## config.mk

```make
export PLATFORM = asap7
export DESIGN_NAME = serial_add8
export DESIGN_NICKNAME = d
export VERILOG_FILES = /design/src/rtl/serial_add_pkg.sv /design/src/rtl/full_adder_1b.sv /design/src/rtl/serial_add8.sv
export SDC_FILE = /design/constraint.sdc
export NUM_CORES = 1
export LEC_CHECK = 0
export ABC_AREA = 1
export CAP_MARGIN = 20
export CORE_MARGIN = 1.2
export CORE_UTILIZATION = 35
export CORNER = BC
export CTS_BUF_LIST = BUFx8_ASAP7_75t_R
export CTS_CLUSTER_DIAMETER = 40
export CTS_CLUSTER_SIZE = 25
export DETAILED_ROUTE_END_ITERATION = 10
export DONT_BUFFER_PORTS = 1
export PLACE_DENSITY = 0.52
export RECOVER_POWER = 50
export SYNTH_ARGS = -nofsm -noshare
export SYNTH_HDL_FRONTEND = slang
export SYNTH_SLANG_ARGS = --single-unit
```

## constraint.sdc

```tcl
# times in ps, capacitances in fF
create_clock -name clk -period 300 [get_ports clk]
set_input_delay 45 -clock clk [delete_from_list [all_inputs] [get_ports clk]]
set_output_delay 45 -clock clk [all_outputs]
set_load 5 [all_outputs]
```

## src/rtl/serial_add_pkg.sv

```systemverilog
// Shared types and constants for the bit-serial restoring adder.
package serial_add_pkg;

  typedef enum logic [1:0] {
    IDLE  = 2'd0,
    SHIFT = 2'd1,
    DONE  = 2'd2
  } state_t;

  localparam int SA_WIDTH = 8;
  localparam int SA_CNT_W = $clog2(SA_WIDTH + 1);

endpackage

```

## src/rtl/full_adder_1b.sv

```systemverilog
// One-bit full adder used as the serial bit slice.
module full_adder_1b (
  input  logic x,
  input  logic y,
  input  logic ci,
  output logic s,
  output logic co
);

  assign s  = x ^ y ^ ci;
  assign co = (x & y) | (ci & (x ^ y));

endmodule

```

## src/rtl/serial_add8.sv

```systemverilog
// Bit-serial d + b, LSB first, one bit per clock; flags carry-out vs. the
// subtractor's borrow so an inconsistent difference/borrow pair is visible.
module serial_add8
  import serial_add_pkg::*;
#(
  parameter int WIDTH = SA_WIDTH
) (
  input  logic             clk,
  input  logic             rst_n,
  input  logic             start,
  input  logic [WIDTH-1:0] d,
  input  logic [WIDTH-1:0] b,
  input  logic             bin,
  output logic             busy,
  output logic             done,
  output logic [WIDTH-1:0] a,
  output logic             cout,
  output logic             mismatch
);

  localparam int CNT_W = $clog2(WIDTH + 1);

  state_t           state;
  logic [WIDTH-1:0] d_sr;
  logic [WIDTH-1:0] b_sr;
  logic [WIDTH-1:0] res_sr;
  logic [WIDTH-1:0] res_nxt;
  logic             carry;
  logic             bin_q;
  logic [CNT_W-1:0] cnt;
  logic             sum;
  logic             cy;

  full_adder_1b u_fa (
    .x  (d_sr[0]),
    .y  (b_sr[0]),
    .ci (carry),
    .s  (sum),
    .co (cy)
  );

  assign res_nxt = {sum, res_sr[WIDTH-1:1]};

  always_ff @(posedge clk or negedge rst_n) begin
    if (!rst_n) begin
      state    <= IDLE;
      d_sr     <= '0;
      b_sr     <= '0;
      res_sr   <= '0;
      carry    <= 1'b0;
      bin_q    <= 1'b0;
      cnt      <= '0;
      busy     <= 1'b0;
      done     <= 1'b0;
      a        <= '0;
      cout     <= 1'b0;
      mismatch <= 1'b0;
    end else begin
      case (state)
        IDLE: begin
          done <= 1'b0;
          if (start) begin
            d_sr   <= d;
            b_sr   <= b;
            bin_q  <= bin;
            res_sr <= '0;
            carry  <= 1'b0;
            cnt    <= '0;
            busy   <= 1'b1;
            state  <= SHIFT;
          end
        end
        SHIFT: begin
          d_sr   <= d_sr >> 1;
          b_sr   <= b_sr >> 1;
          res_sr <= res_nxt;
          carry  <= cy;
          cnt    <= cnt + 1'b1;
          // Last bit: publish from the combinational slice so done lines up
          // with the WIDTH-th edge rather than one cycle later.
          if (cnt == CNT_W'(WIDTH - 1)) begin
            a        <= res_nxt;
            cout     <= cy;
            mismatch <= cy ^ bin_q;
            busy     <= 1'b0;
            done     <= 1'b1;
            state    <= DONE;
          end
        end
        DONE: begin
          done  <= 1'b0;
          state <= IDLE;
        end
        default: begin
          busy  <= 1'b0;
          done  <= 1'b0;
          state <= IDLE;
        end
      endcase
    end
  end

endmodule

```

==> results.md, run 1 <==
- Crit. End Element: flip-flop
- Cells after Synth: 228
- Area growth, synth to finish: 10.73%
- Status: finished, final reports clean
- CP startpoint: state[0]
- Clock Skew: 1.686 ps
- Post-route ant nets: 0
- Yosys warns: 1
- CP max FO: 31
- P per Cell Area: 28950 mW/mm^2
- # H-tree levels: 2
- Post-route DRC violation count: 0
- Dpl hpwl: 385.1 microns
- MaxCap Viol Count: 0
- DR WL/cell: 1.643 microns
- RSZ-0062 raised after global routing: no
- Initial DRC Count: 58
- Synthesized area per cell: 0.1508 sq um
- Lkg Pwr: 16.28 nW
- Clk slew on worst S/H paths: 13 ps
- Initial Util: 35.99%
- Final setup vio count: 0
- Critical path type: flip-flop to flip-flop
- Reg area: 16.30 sq um
- Worst-margin pin slew: 144.0 ps
- Yosys top cell area share: 47.41%
- Crit path required time: 323 ps
- VDD IR max: 6.634 mV
- Slew headroom: 55.00%
- Non-filler instance count after layout: 342
- Post-synthesis register bit count: 43
- Final min period: 208.0 ps
- DR pass1 iterations: 4
- Clk root buf: BUFx8
- Setup TNS: 0 ps
- Worst Reg2Reg Path Length in Cells: 6
- Die footprint: 151.5 sq um
- IO Count: 32
- Die Ht: 12.31 microns
- Antenna diodes: 0
- All-Layer GR Usage: 4.922%
- Clock buffer count from CTS: 5
- Reg2reg end: b_sr[0]
- CTS tree: built
- Grt ovf: 0
- Share of layout cells above drive strength 1: 13.70%
- Die W: 12.31 microns
- Sw Share: 44.60%
- Combinational share of power: 49.9%
- Post-synth top area cell: DFFASRHQNx1
- Flop pwr share: 35.9%
- Syn Std Cell Area: 34.38 sq um
- Synth cell count leaders: 43 x DFFASRHQNx1, 32 x NOR2x1, 31 x NAND2x1, 27 x INVx1, 16 x AOI21x1
- Crit start category: flip-flop
- Main area contributors after synthesis: DFFASRHQNx1 47%, NOR2x1 8.1%, NAND2x1 7.9%
- Post-synthesis sequential area ratio: 47.41%
- Internal: 0.6105 mW
- Final #Nets: 290
- Hold Vio Cnt, Final: 0
- DR vias/cell: 5.670
- Wire length on M4: 44 microns
- Routed M2 length: 242 microns
- Port Buf Inserts: 0
- Drt total wl: 562 microns
- Worst Hold Path Cells: 1
- Clock Latency Late Sink: 37 ps
- Resize count post-CTS: 0
- Synth cell types: 24
- Hold Crit Start: b[7]
- Hold Crit Endpoint: b_sr[7]
- Largest net degree at the start of global routing: 44
- First-pass GRT wire length: 949 microns
- Placeable Area: 95.53 sq um
- Most common flop cell mapped by yosys: DFFASRHQNx1
- Fraction of registers with async set/reset: 100.0%
- Clock network power share: 14.3%
- Routed M3 length: 258 microns
- Filler cells: 492
- # rows: 36
- F_max: 4.809 GHz
- Max clock buf depth: 2
- Most common cell in the netlist: DFFASRHQNx1
- Post-Place Cells: 333
- RR Startpoint: state[0]
- R2R setup slack: 92 ps
- Sw Pwr: 0.4914 mW
- Area of the multi-input gates: 14.92 sq um
- CP Data Arrival Time: 231 ps
- Worst Hold Class: primary input to flip-flop
- Layout Utilization: 39.85%
- Period utilization: 69.32%
- Clock Sinks: 43
- RD Place Congestion: 0.5139
- Vias: 1939
- Vias in the first global route: 1945
- Pins over their slew limit: 0
## per-layer routing
metal	vias up	GRT usage (%)	share of wire, %
M4	20	2.383	7.8
M2	1111	10.74	43
M5	0	1.147	3.0
M1	741	-	-
M7	-	0	0
M6	0	0	0
M3	67	9.775	46
## sequential cells by signal (all words and copies together), names as in the netlist
name,count
bin_q,1
state,2
carry,1
d_sr,8
res_sr,7
mismatch,1
a,8
cnt,4
b_sr,8
busy,1
done,1
cout,1
## per-stage QoR
| stage | area, sq um | total power, mW | setup WS (ps) | hold WS [ps] |
|---|---|---|---|---|
| final | 38.07 | 1.102 | 92.04 | 7.551 |
| after global routing | 38.07 | 1.151 | 85.94 | 6.394 |
| after CTS | 38.11 | 1.117 | 104.2 | 7.228 |
| after detailed placement | 36.97 | 0.9547 | 105.4 | 29.46 |
| after global placement | 36.97 | 0.9499 | 108.1 | 31.53 |
| after floorplan | 36.22 | 0.9518 | 159.5 | 28.10 |
## power by group through the flow
| stage | sequential [mW] | combinational (mW) | clock [mW] |
|---|---|---|---|
| 6_report | 0.395 | 0.549 | 0.157 |
| 5_1_grt | 0.401 | 0.583 | 0.166 |
| 4_1_cts | 0.398 | 0.559 | 0.160 |
| 3_5_place_dp | 0.401 | 0.554 | 0 |
| 3_3_place_gp | 0.401 | 0.549 | 0 |
| 2_1_floorplan | 0.395 | 0.557 | 0 |
## layout by cell type (no fill, tap or decap)
cell | Yosys | routed
AND2x2 | 14 | 14
AND3x1 | 1 | 1
AO21x1 | 2 | 2
AO22x1 | 11 | 11
AOI21x1 | 16 | 16
BUFx2 | 2 | 2
BUFx3 | 4 | 2
BUFx8 | 0 | 5
DFFASRHQNx1 | 43 | 43
FAx1 | 1 | 1
INVx1 | 27 | 29
INVx2 | 3 | 3
INVx3 | 1 | 2
INVx4 | 1 | 1
NAND2x1 | 31 | 31
NAND2x2 | 2 | 2
NAND3x1 | 10 | 10
NOR2x1 | 32 | 32
NOR2x2 | 2 | 2
OA21x2 | 1 | 1
OAI21x1 | 14 | 14
TIEHIx1 | 1 | 43
XOR2x2 | 3 | 3
## worst max path at each step
stage	to	cells after the start
2_1_floorplan	a[0]	6
3_3_place_gp	d_sr[0]	6
3_5_place_dp	d_sr[0]	6
4_1_cts	d_sr[0]	5
5_1_grt	b_sr[1]	6
6_report	b_sr[0]	6
## critical path, cell delays in order (launching register included)
cell and delay (ps):
DFFASRHQNx1 43, INVx1 21, NAND2x2 28, BUFx3 41, NOR2x1 18, NOR2x1 11
AOI21x1 10
## final cells by class
type / instances / area share [%]
flip-flops and latches: 43 / 42.82
multi-input cells: 140 / 39.18
well taps: 72 / 5.515
tie cells: 43 / 4.941
inverters: 32 / 3.907
clock buffers: 5 / 2.298
repair buffers: 4 / 0.8426
clock inverters: 3 / 0.4979
## repair_timing
item | in CTS | in global routing
hold buffers | 1 | 0
setup buffers | 0 | 0
hold endpoints to repair | 43 | 0
## cell families (layout without fill, tap and decap cells)
family / count (synthesis) / after routing / synth area share, %
buffers and inverters: 44 / 44 / 9.075
other: 1 / 43 / 0.1272
adder cells (fa/ha/maj): 1 / 1 / 0.5937
AO/OA/AOI/OAI: 44 / 44 / 15.18
flip-flops: 43 / 43 / 47.41
AND/OR/NAND/NOR: 92 / 92 / 26.21
XOR/XNOR: 3 / 3 / 1.399
Note: power is estimated with default switching activity, not from simulation.
==> run 2, diff against run 1 <==
--- a/config.mk
+++ b/config.mk
@@ -15,7 +15,7 @@
 export CTS_CLUSTER_SIZE = 25
 export DETAILED_ROUTE_END_ITERATION = 10
 export DONT_BUFFER_PORTS = 1
-export PLACE_DENSITY = 0.52
+export PLACE_DENSITY = 0.54
 export RECOVER_POWER = 50
 export SYNTH_ARGS = -nofsm -noshare
 export SYNTH_HDL_FRONTEND = slang
==> constraint.sdc (replaced) <==
# times in ps, capacitances in fF
create_clock -name clk -period 170 [get_ports clk]
set_input_delay 25.5 -clock clk [delete_from_list [all_inputs] [get_ports clk]]
set_output_delay 25.5 -clock clk [all_outputs]
set_load 5 [all_outputs]
==> results.md, run 2 (synthesis results as in run 1) <==
- Status: finished, final reports clean
- VDD IR max: 10.80 mV (+63%)
- CP Data Arrival Time: 175 ps (-55 ps)
- Antenna diodes: 0 (unchanged)
- Dpl hpwl: 379.4 microns (-1.5%)
- Internal: 1.154 mW (+89%)
- RSZ-0062 raised after global routing: no
- # H-tree levels: 2 (unchanged)
- IO Count: 32 (unchanged)
- Post-route DRC violation count: 0 (unchanged)
- Placeable Area: 95.53 sq um (unchanged)
- Critical path type: flip-flop to flip-flop
- Largest net degree at the start of global routing: 44 (unchanged)
- Hold_buf cts: 20 (+19)
- F_max: 6.559 GHz (+36%)
- Clock Skew: 2.484 ps (+0.7977 ps)
- Routed M3 length: 247 microns (-4.3%)
- Worst-margin pin slew: 147.6 ps (+3.597 ps)
- RD Place Congestion: 0.5032 (-2.1%)
- Lkg Pwr: 17.82 nW (+9.4%)
- Period utilization: 89.68% (+20 points)
- Hold Crit Endpoint: bin_q
- Combinational share of power: 49.8% (about the same)
- Commonest non-fill, non-tap cells in the layout: 43 x DFFASRHQNx1, 43 x TIEHIx1, 32 x NOR2x1
- Vias in the first global route: 1898 (-2.4%)
- DR vias/cell: 5.475 (-3.4%)
- Clock network power share: 15.9% (+1.6 points)
- Reg2reg end: b_sr[2]
- Final #Nets: 312 (+7.6%)
- Routed M2 length: 241 microns (-0.41%)
- DR WL/cell: 1.478 microns (-10%)
- Initial Util: 35.99% (unchanged)
- Initial DRC Count: 56 (-3.4%)
- Clk root buf: BUFx8
- Clock Sinks: 43 (unchanged)
- Hold Crit Start: bin
- MaxCap Viol Count: 0 (unchanged)
- Worst Hold Path Cells: 3 (+2)
- All-Layer GR Usage: 4.649% (-0.27 points)
- R2R setup slack: 18 ps (-74 ps)
- Resize count post-CTS: 0 (unchanged)
- DR pass1 iterations: 2 (-2)
- Clock Latency Late Sink: 37 ps (about the same)
- P per Cell Area: 50540 mW/mm^2 (+75%)
- Setup TNS: 0 ps (unchanged)
- First-pass GRT wire length: 910 microns (-4.1%)
- Final setup vio count: 0 (unchanged)
- Pins over their slew limit: 0 (unchanged)
- Grt ovf: 0 (unchanged)
- CP max FO: 19 (-39%)
- Die Ht: 12.31 microns (unchanged)
- Crit start category: flip-flop
- Drt total wl: 538 microns (-4.3%)
- Flop pwr share: 34.4% (-1.5 points)
- Post-CTS setup repair buffer count: 0 (unchanged)
- Clk slew on worst S/H paths: 15 ps (+2 ps)
- Fin worst setup slack: 17.54 ps (-74.49 ps)
- Clock buffer count from CTS: 5 (unchanged)
- Regs by FF count: a x8, b_sr x8, d_sr x8
- Crit path required time: 193 ps (-130 ps)
- Sw Pwr: 0.8742 mW (+78%)
- Hold Vio Cnt, Final: 0 (unchanged)
- CTS tree: built
- RR Startpoint: state[0]
- Share of layout cells above drive strength 1: 20.89% (+7.2 points)
- Wire length on M4: 35 microns (-20%)
- Worst Reg2Reg Path Length in Cells: 6 (unchanged)
- # rows: 36 (unchanged)
- Crit. End Element: flip-flop
- Post-route ant nets: 0 (unchanged)
- Area growth, synth to finish: 16.71%
- Worst Hold Class: primary input to flip-flop
- Setup Slack @ Placement: 21.47 ps (-83.90 ps)
- Port Buf Inserts: 0 (unchanged)
- Slew headroom: 53.87% (-1.1 points)
- Die footprint: 151.5 sq um (unchanged)
- Max clock buf depth: 2 (unchanged)
- Sw Share: 43.11% (-1.5 points)
- Die W: 12.31 microns (unchanged)
- Vias: 1993 (+2.8%)
- Final min period: 152.5 ps (-55.51 ps)
run 2: cell count changes in the layout (fill, tap and decap cells not counted), sizes merged:
cell  change
INV       -2
BUF      +24
run 2: critical path: stages (launching register included):
cell         delay [ps]
DFFASRHQNx1          49
INVx3                13
NAND2x2              13
BUFx6f               21
NOR2x1               13
NOR2x1               10
AOI21x1              10
run 2: power groups by stage:
| stage | clock network, mW | logic (mW) | registers [mW] |
|---|---|---|---|
| after floorplan | 0 | 0.983 | 0.697 |
| after global placement | 0 | 0.997 | 0.704 |
| after detailed placement | 0 | 0.998 | 0.706 |
| after CTS | 0.330 | 1.02 | 0.699 |
| after global routing | 0.339 | 1.07 | 0.707 |
| final | 0.322 | 1.01 | 0.697 |
run 2: cell type report:
class	instances	area, sq um
Clock inverter	1	0.08748
Multi-Input combinational cell	140	14.92
Tap cell	72	2.100
Clock buffer	7	1.225
Sequential cell	43	16.30
Fill cell	508	55.40
Inverter	32	1.516
Timing Repair Buffer	26	2.100
Tie cell	43	1.881
run 2: worst max path at each step:
stage                   from       to  slack, ps
floorplan             cnt[3]     a[0]         30
detailed placement  state[0]  d_sr[1]         21
global route        state[0]  b_sr[5]         12
global placement      cnt[1]     done         22
CTS                   cnt[1]     done         19
finish              state[0]  b_sr[2]         18
run 2: metrics by stage:
step	std cells	hold WS, ps	power [mW]	cell area [sq um]	utilization (%)
after floorplan	270	8.597	1.680	36.22	-
after global placement	336	11.22	1.701	37.35	39.10
after detailed placement	336	11.14	1.705	37.35	39.10
after CTS	364	1.245	2.052	40.12	42.00
after global routing	364	0.03681	2.117	40.12	42.00
final	364	0.9336	2.028	40.12	42.00
run 2: layer usage:
layer	part of all wire [%]	vias to the layer above	GRT usage, %
M5	2.6	0	1.202
M3	46	62	8.440
M1	-	785	-
M4	6.5	17	1.907
M6	0	0	0
M7	0	-	0
M2	45	1129	11.33
==> run 3, diff against run 2 <==
--- a/config.mk
+++ b/config.mk
@@ -5,8 +5,9 @@
 export SDC_FILE = /design/constraint.sdc
 export NUM_CORES = 1
 export LEC_CHECK = 0
-export ABC_AREA = 1
 export CAP_MARGIN = 20
+export CELL_PAD_IN_SITES_DETAIL_PLACEMENT = 1
+export CELL_PAD_IN_SITES_GLOBAL_PLACEMENT = 2
 export CORE_MARGIN = 1.2
 export CORE_UTILIZATION = 35
 export CORNER = BC
@@ -15,7 +16,7 @@
 export CTS_CLUSTER_SIZE = 25
 export DETAILED_ROUTE_END_ITERATION = 10
 export DONT_BUFFER_PORTS = 1
-export PLACE_DENSITY = 0.54
+export PLACE_DENSITY = 0.72
 export RECOVER_POWER = 50
 export SYNTH_ARGS = -nofsm -noshare
 export SYNTH_HDL_FRONTEND = slang
==> results.md, run 3 <==
- Period utilization: 95.95% (+6.3 points)
- Final min period: 163.1 ps (+10.66 ps)
- F_max: 6.131 GHz (-6.5%)
- CP cell instances: OR3x1 > OR4x1 > INVx1 > BUFx6f > AOI21x1
- Hold Crit Start: b[7]
- Post-synthesis register bit count: 43 (unchanged)
- Fraction of registers with async set/reset: 100.0% (unchanged)
- Yosys top cell area share: 54.97% (+7.6 points)
- CP delay by family, top: simple AND/OR/NAND/NOR gates
- Status: finished, final reports clean
- Worst Hold Class: primary input to flip-flop
- Area growth, synth to finish: 19.03%
- VDD IR max: 9.981 mV (-7.6%)
- Most common cell in the netlist: DFFASRHQNx1
- Resize count post-CTS: 0 (unchanged)
- Die footprint: 134.7 sq um (-11%)
- Share of layout cells above drive strength 1: 20.00% (-0.89 points)
- Crit path largest cell delay: 44 ps (-5 ps)
- Die W: 11.60 microns (-5.7%)
- RSZ-0062 raised after global routing: no
- Critical path type: flip-flop to flip-flop
- Hold_buf cts: 6 (-70%)
- Smallest hold slack: 0.8213 ps (-0.1123 ps)
- Synthesized area per cell: 0.1569 sq um (+4.1%)
- Final #Nets: 267 (-14%)
- Synth cell types: 24 (unchanged)
- Routed M2 length: 215 microns (-11%)
- Routed M3 length: 267 microns (+8.1%)
- RR Startpoint: cnt[2]
- MaxCap Viol Count: 0 (unchanged)
- CP max FO: 9 (-10)
- Slew headroom: 56.70% (+2.8 points)
- All-Layer GR Usage: 5.132% (+0.48 points)
- Clock Skew: 2.568 ps (+0.08442 ps)
- Largest net degree at the start of global routing: 44 (unchanged)
- Clk slew on worst S/H paths: 13 ps (-2 ps)
- Simple-gate share of the synthesized area: 10.96% (-15 points)
- Lkg Pwr: 14.83 nW (-17%)
- Regs by FF count: a x8, b_sr x8, d_sr x8
- Reg2reg end: a[3]
- Clk root buf: BUFx8
- Filler cells: 511 (+0.59%)
- # H-tree levels: 2 (unchanged)
- Clock Latency Late Sink: 37 ps (about the same)
- Worst Reg2Reg Path Length in Cells: 5 (-1)
- Post-synthesis sequential area ratio: 54.97% (+7.6 points)
- CTS tree: built
- Worst Hold Path Cells: 2 (-1)
- Sum of buffers and inverters on the critical path: 2 (unchanged)
- Synth cell count leaders: 43 x DFFASRHQNx1, 32 x INVx1, 16 x AO21x1, 13 x AND3x1, 11 x AND2x2
- Post-route ant nets: 0 (unchanged)
- First-pass GRT wire length: 901 microns (-0.99%)
- Antenna diodes: 0 (unchanged)
- Port Buf Inserts: 0 (unchanged)
- Post-route DRC violation count: 0 (unchanged)
- Cells after Synth: 189 (-17%)
- Placeable Area: 81.31 sq um (-15%)
- Hold Vio Cnt, Final: 0 (unchanged)
- Pins over their slew limit: 0 (unchanged)
- Slowest CP cell: DFFASRHQNx1
- CP Data Arrival Time: 194 ps (+18 ps)
- Clock buffer count from CTS: 5 (unchanged)
- Crit. End Element: flip-flop
- RD Place Congestion: 0.5166 (+2.7%)
- Combinational family with the most area after synthesis: compound AO/OA/AOI/OAI gates
- Dpl hpwl: 373.5 microns (-1.6%)
- Vias in the first global route: 1902 (+0.21%)
- DR pass1 iterations: 2 (unchanged)
- Top layer used by detailed routing: M5
- Initial DRC Count: 54 (-3.6%)
- # rows: 33 (-8.3%)
- Yosys warns: 1 (unchanged)
- Post-synth top area cell: DFFASRHQNx1
- Main area contributors after synthesis: DFFASRHQNx1 55%, AOI22x1 4.9%, OAI22x1 4.9%
- XOR/XNOR share of the synthesized area: 0.5408% (-0.86 points)
- Crit start category: flip-flop
- Initial Util: 36.47% (+0.48 points)
- Complex-gate fraction of the synthesized area: 24.68% (+9.5 points)
- Most common flop cell mapped by yosys: DFFASRHQNx1
- Vias: 1852 (-7.1%)
- DR WL/cell: 1.720 microns (+16%)
- R2R setup slack: 7 ps (-11 ps)
- Wire length on M4: 27 microns (-23%)
- IO Count: 32 (unchanged)
- DR vias/cell: 5.955 (+8.8%)
- Crit path required time: 200 ps (+8 ps)
- Setup TNS: 0 ps (unchanged)
- Commonest non-fill, non-tap cells in the layout: 43 x DFFASRHQNx1, 43 x TIEHIx1, 33 x INVx1
- Post-CTS setup repair buffer count: 0 (unchanged)
- Adder-Cell Fraction of Synth Area: 0.6883% (+0.095 points)
- Syn Std Cell Area: 29.66 sq um (-14%)
- Grt ovf: 0 (unchanged)
- Max clock buf depth: 2 (unchanged)
- Final setup vio count: 0 (unchanged)
- Drt total wl: 535 microns (-0.56%)
- Worst-margin pin slew: 138.6 ps (-9.029 ps)
- Hold Crit Endpoint: b_sr[7]
- Die Ht: 11.60 microns (-5.7%)
- P per Cell Area: 57520 mW/mm^2 (+14%)
- Clock Sinks: 43 (unchanged)
run 3: routing by layer:
layer / track usage (%) / vias to the layer above
M1: - / 694
M4: 1.677 / 27
M3: 10.80 / 74
M6: 0 / 0
M7: 0 / -
M2: 10.70 / 1057
M5: 1.851 / 0
run 3: per-stage QoR:
| step | instances | cell area, sq um | setup WS (ps) | power, mW | util (%) |
|---|---|---|---|---|---|
| finish | 311 | 35.30 | 6.883 | 2.030 | 43.41 |
| global route | 311 | 35.30 | 0.6662 | 2.114 | 43.41 |
| CTS | 310 | 35.23 | 7.801 | 2.046 | 43.32 |
| detailed placement | 298 | 33.87 | 10.66 | 1.783 | 41.65 |
| global placement | 298 | 33.87 | 9.416 | 1.778 | 41.65 |
| floorplan | 231 | 31.49 | 1.498 | 1.634 | - |
run 3: worst reg2reg max path, stage delays in order, from the launching register on:
cell and delay [ps]:
DFFASRHQNx1 44, OR3x1 27, OR4x1 33, INVx1 21
BUFx6f 22, AOI21x1 9
run 3: how the worst max path moves through the flow:
| stage | depth (start not counted) | startpoint | endpoint |
|---|---|---|---|
| after floorplan | 5 | cnt[0] | cout |
| after global placement | 5 | cnt[2] | a[3] |
| after detailed placement | 5 | cnt[2] | a[1] |
| after CTS | 5 | cnt[2] | a[3] |
| after global routing | 5 | cnt[2] | a[3] |
| final | 5 | cnt[2] | a[3] |
run 3: cell families (layout without fill, tap and decap cells):
group | after synthesis | in the layout
fa+ha+maj | 1 | 1
other cells | 1 | 43
buf+inv | 44 | 58
flops | 43 | 43
xor+xnor | 1 | 1
simple gates | 37 | 37
compound gates | 62 | 62
run 3: power by group:
part / internal [mW] / leakage [nW] / switching (mW) / total (mW)
combinational: 0.452 / 9.08 / 0.540 / 0.993
sequential: 0.648 / 4.97 / 0.136 / 0.784
clock: 0.135 / 0.777 / 0.118 / 0.253
total: 1.24 / 14.8 / 0.795 / 2.03
run 3: layout make-up:
class / instances / area (sq um) / area share [%]
timing repair buffer: 20 / 1.939 / 5.494
multi-input combinational: 101 / 10.94 / 30.98
inverter: 32 / 1.400 / 3.965
clock inverter: 1 / 0.04374 / 0.1239
tap: 66 / 1.925 / 5.452
tie: 43 / 1.881 / 5.328
clock buffer: 5 / 0.8748 / 2.478
sequential: 43 / 16.30 / 46.18
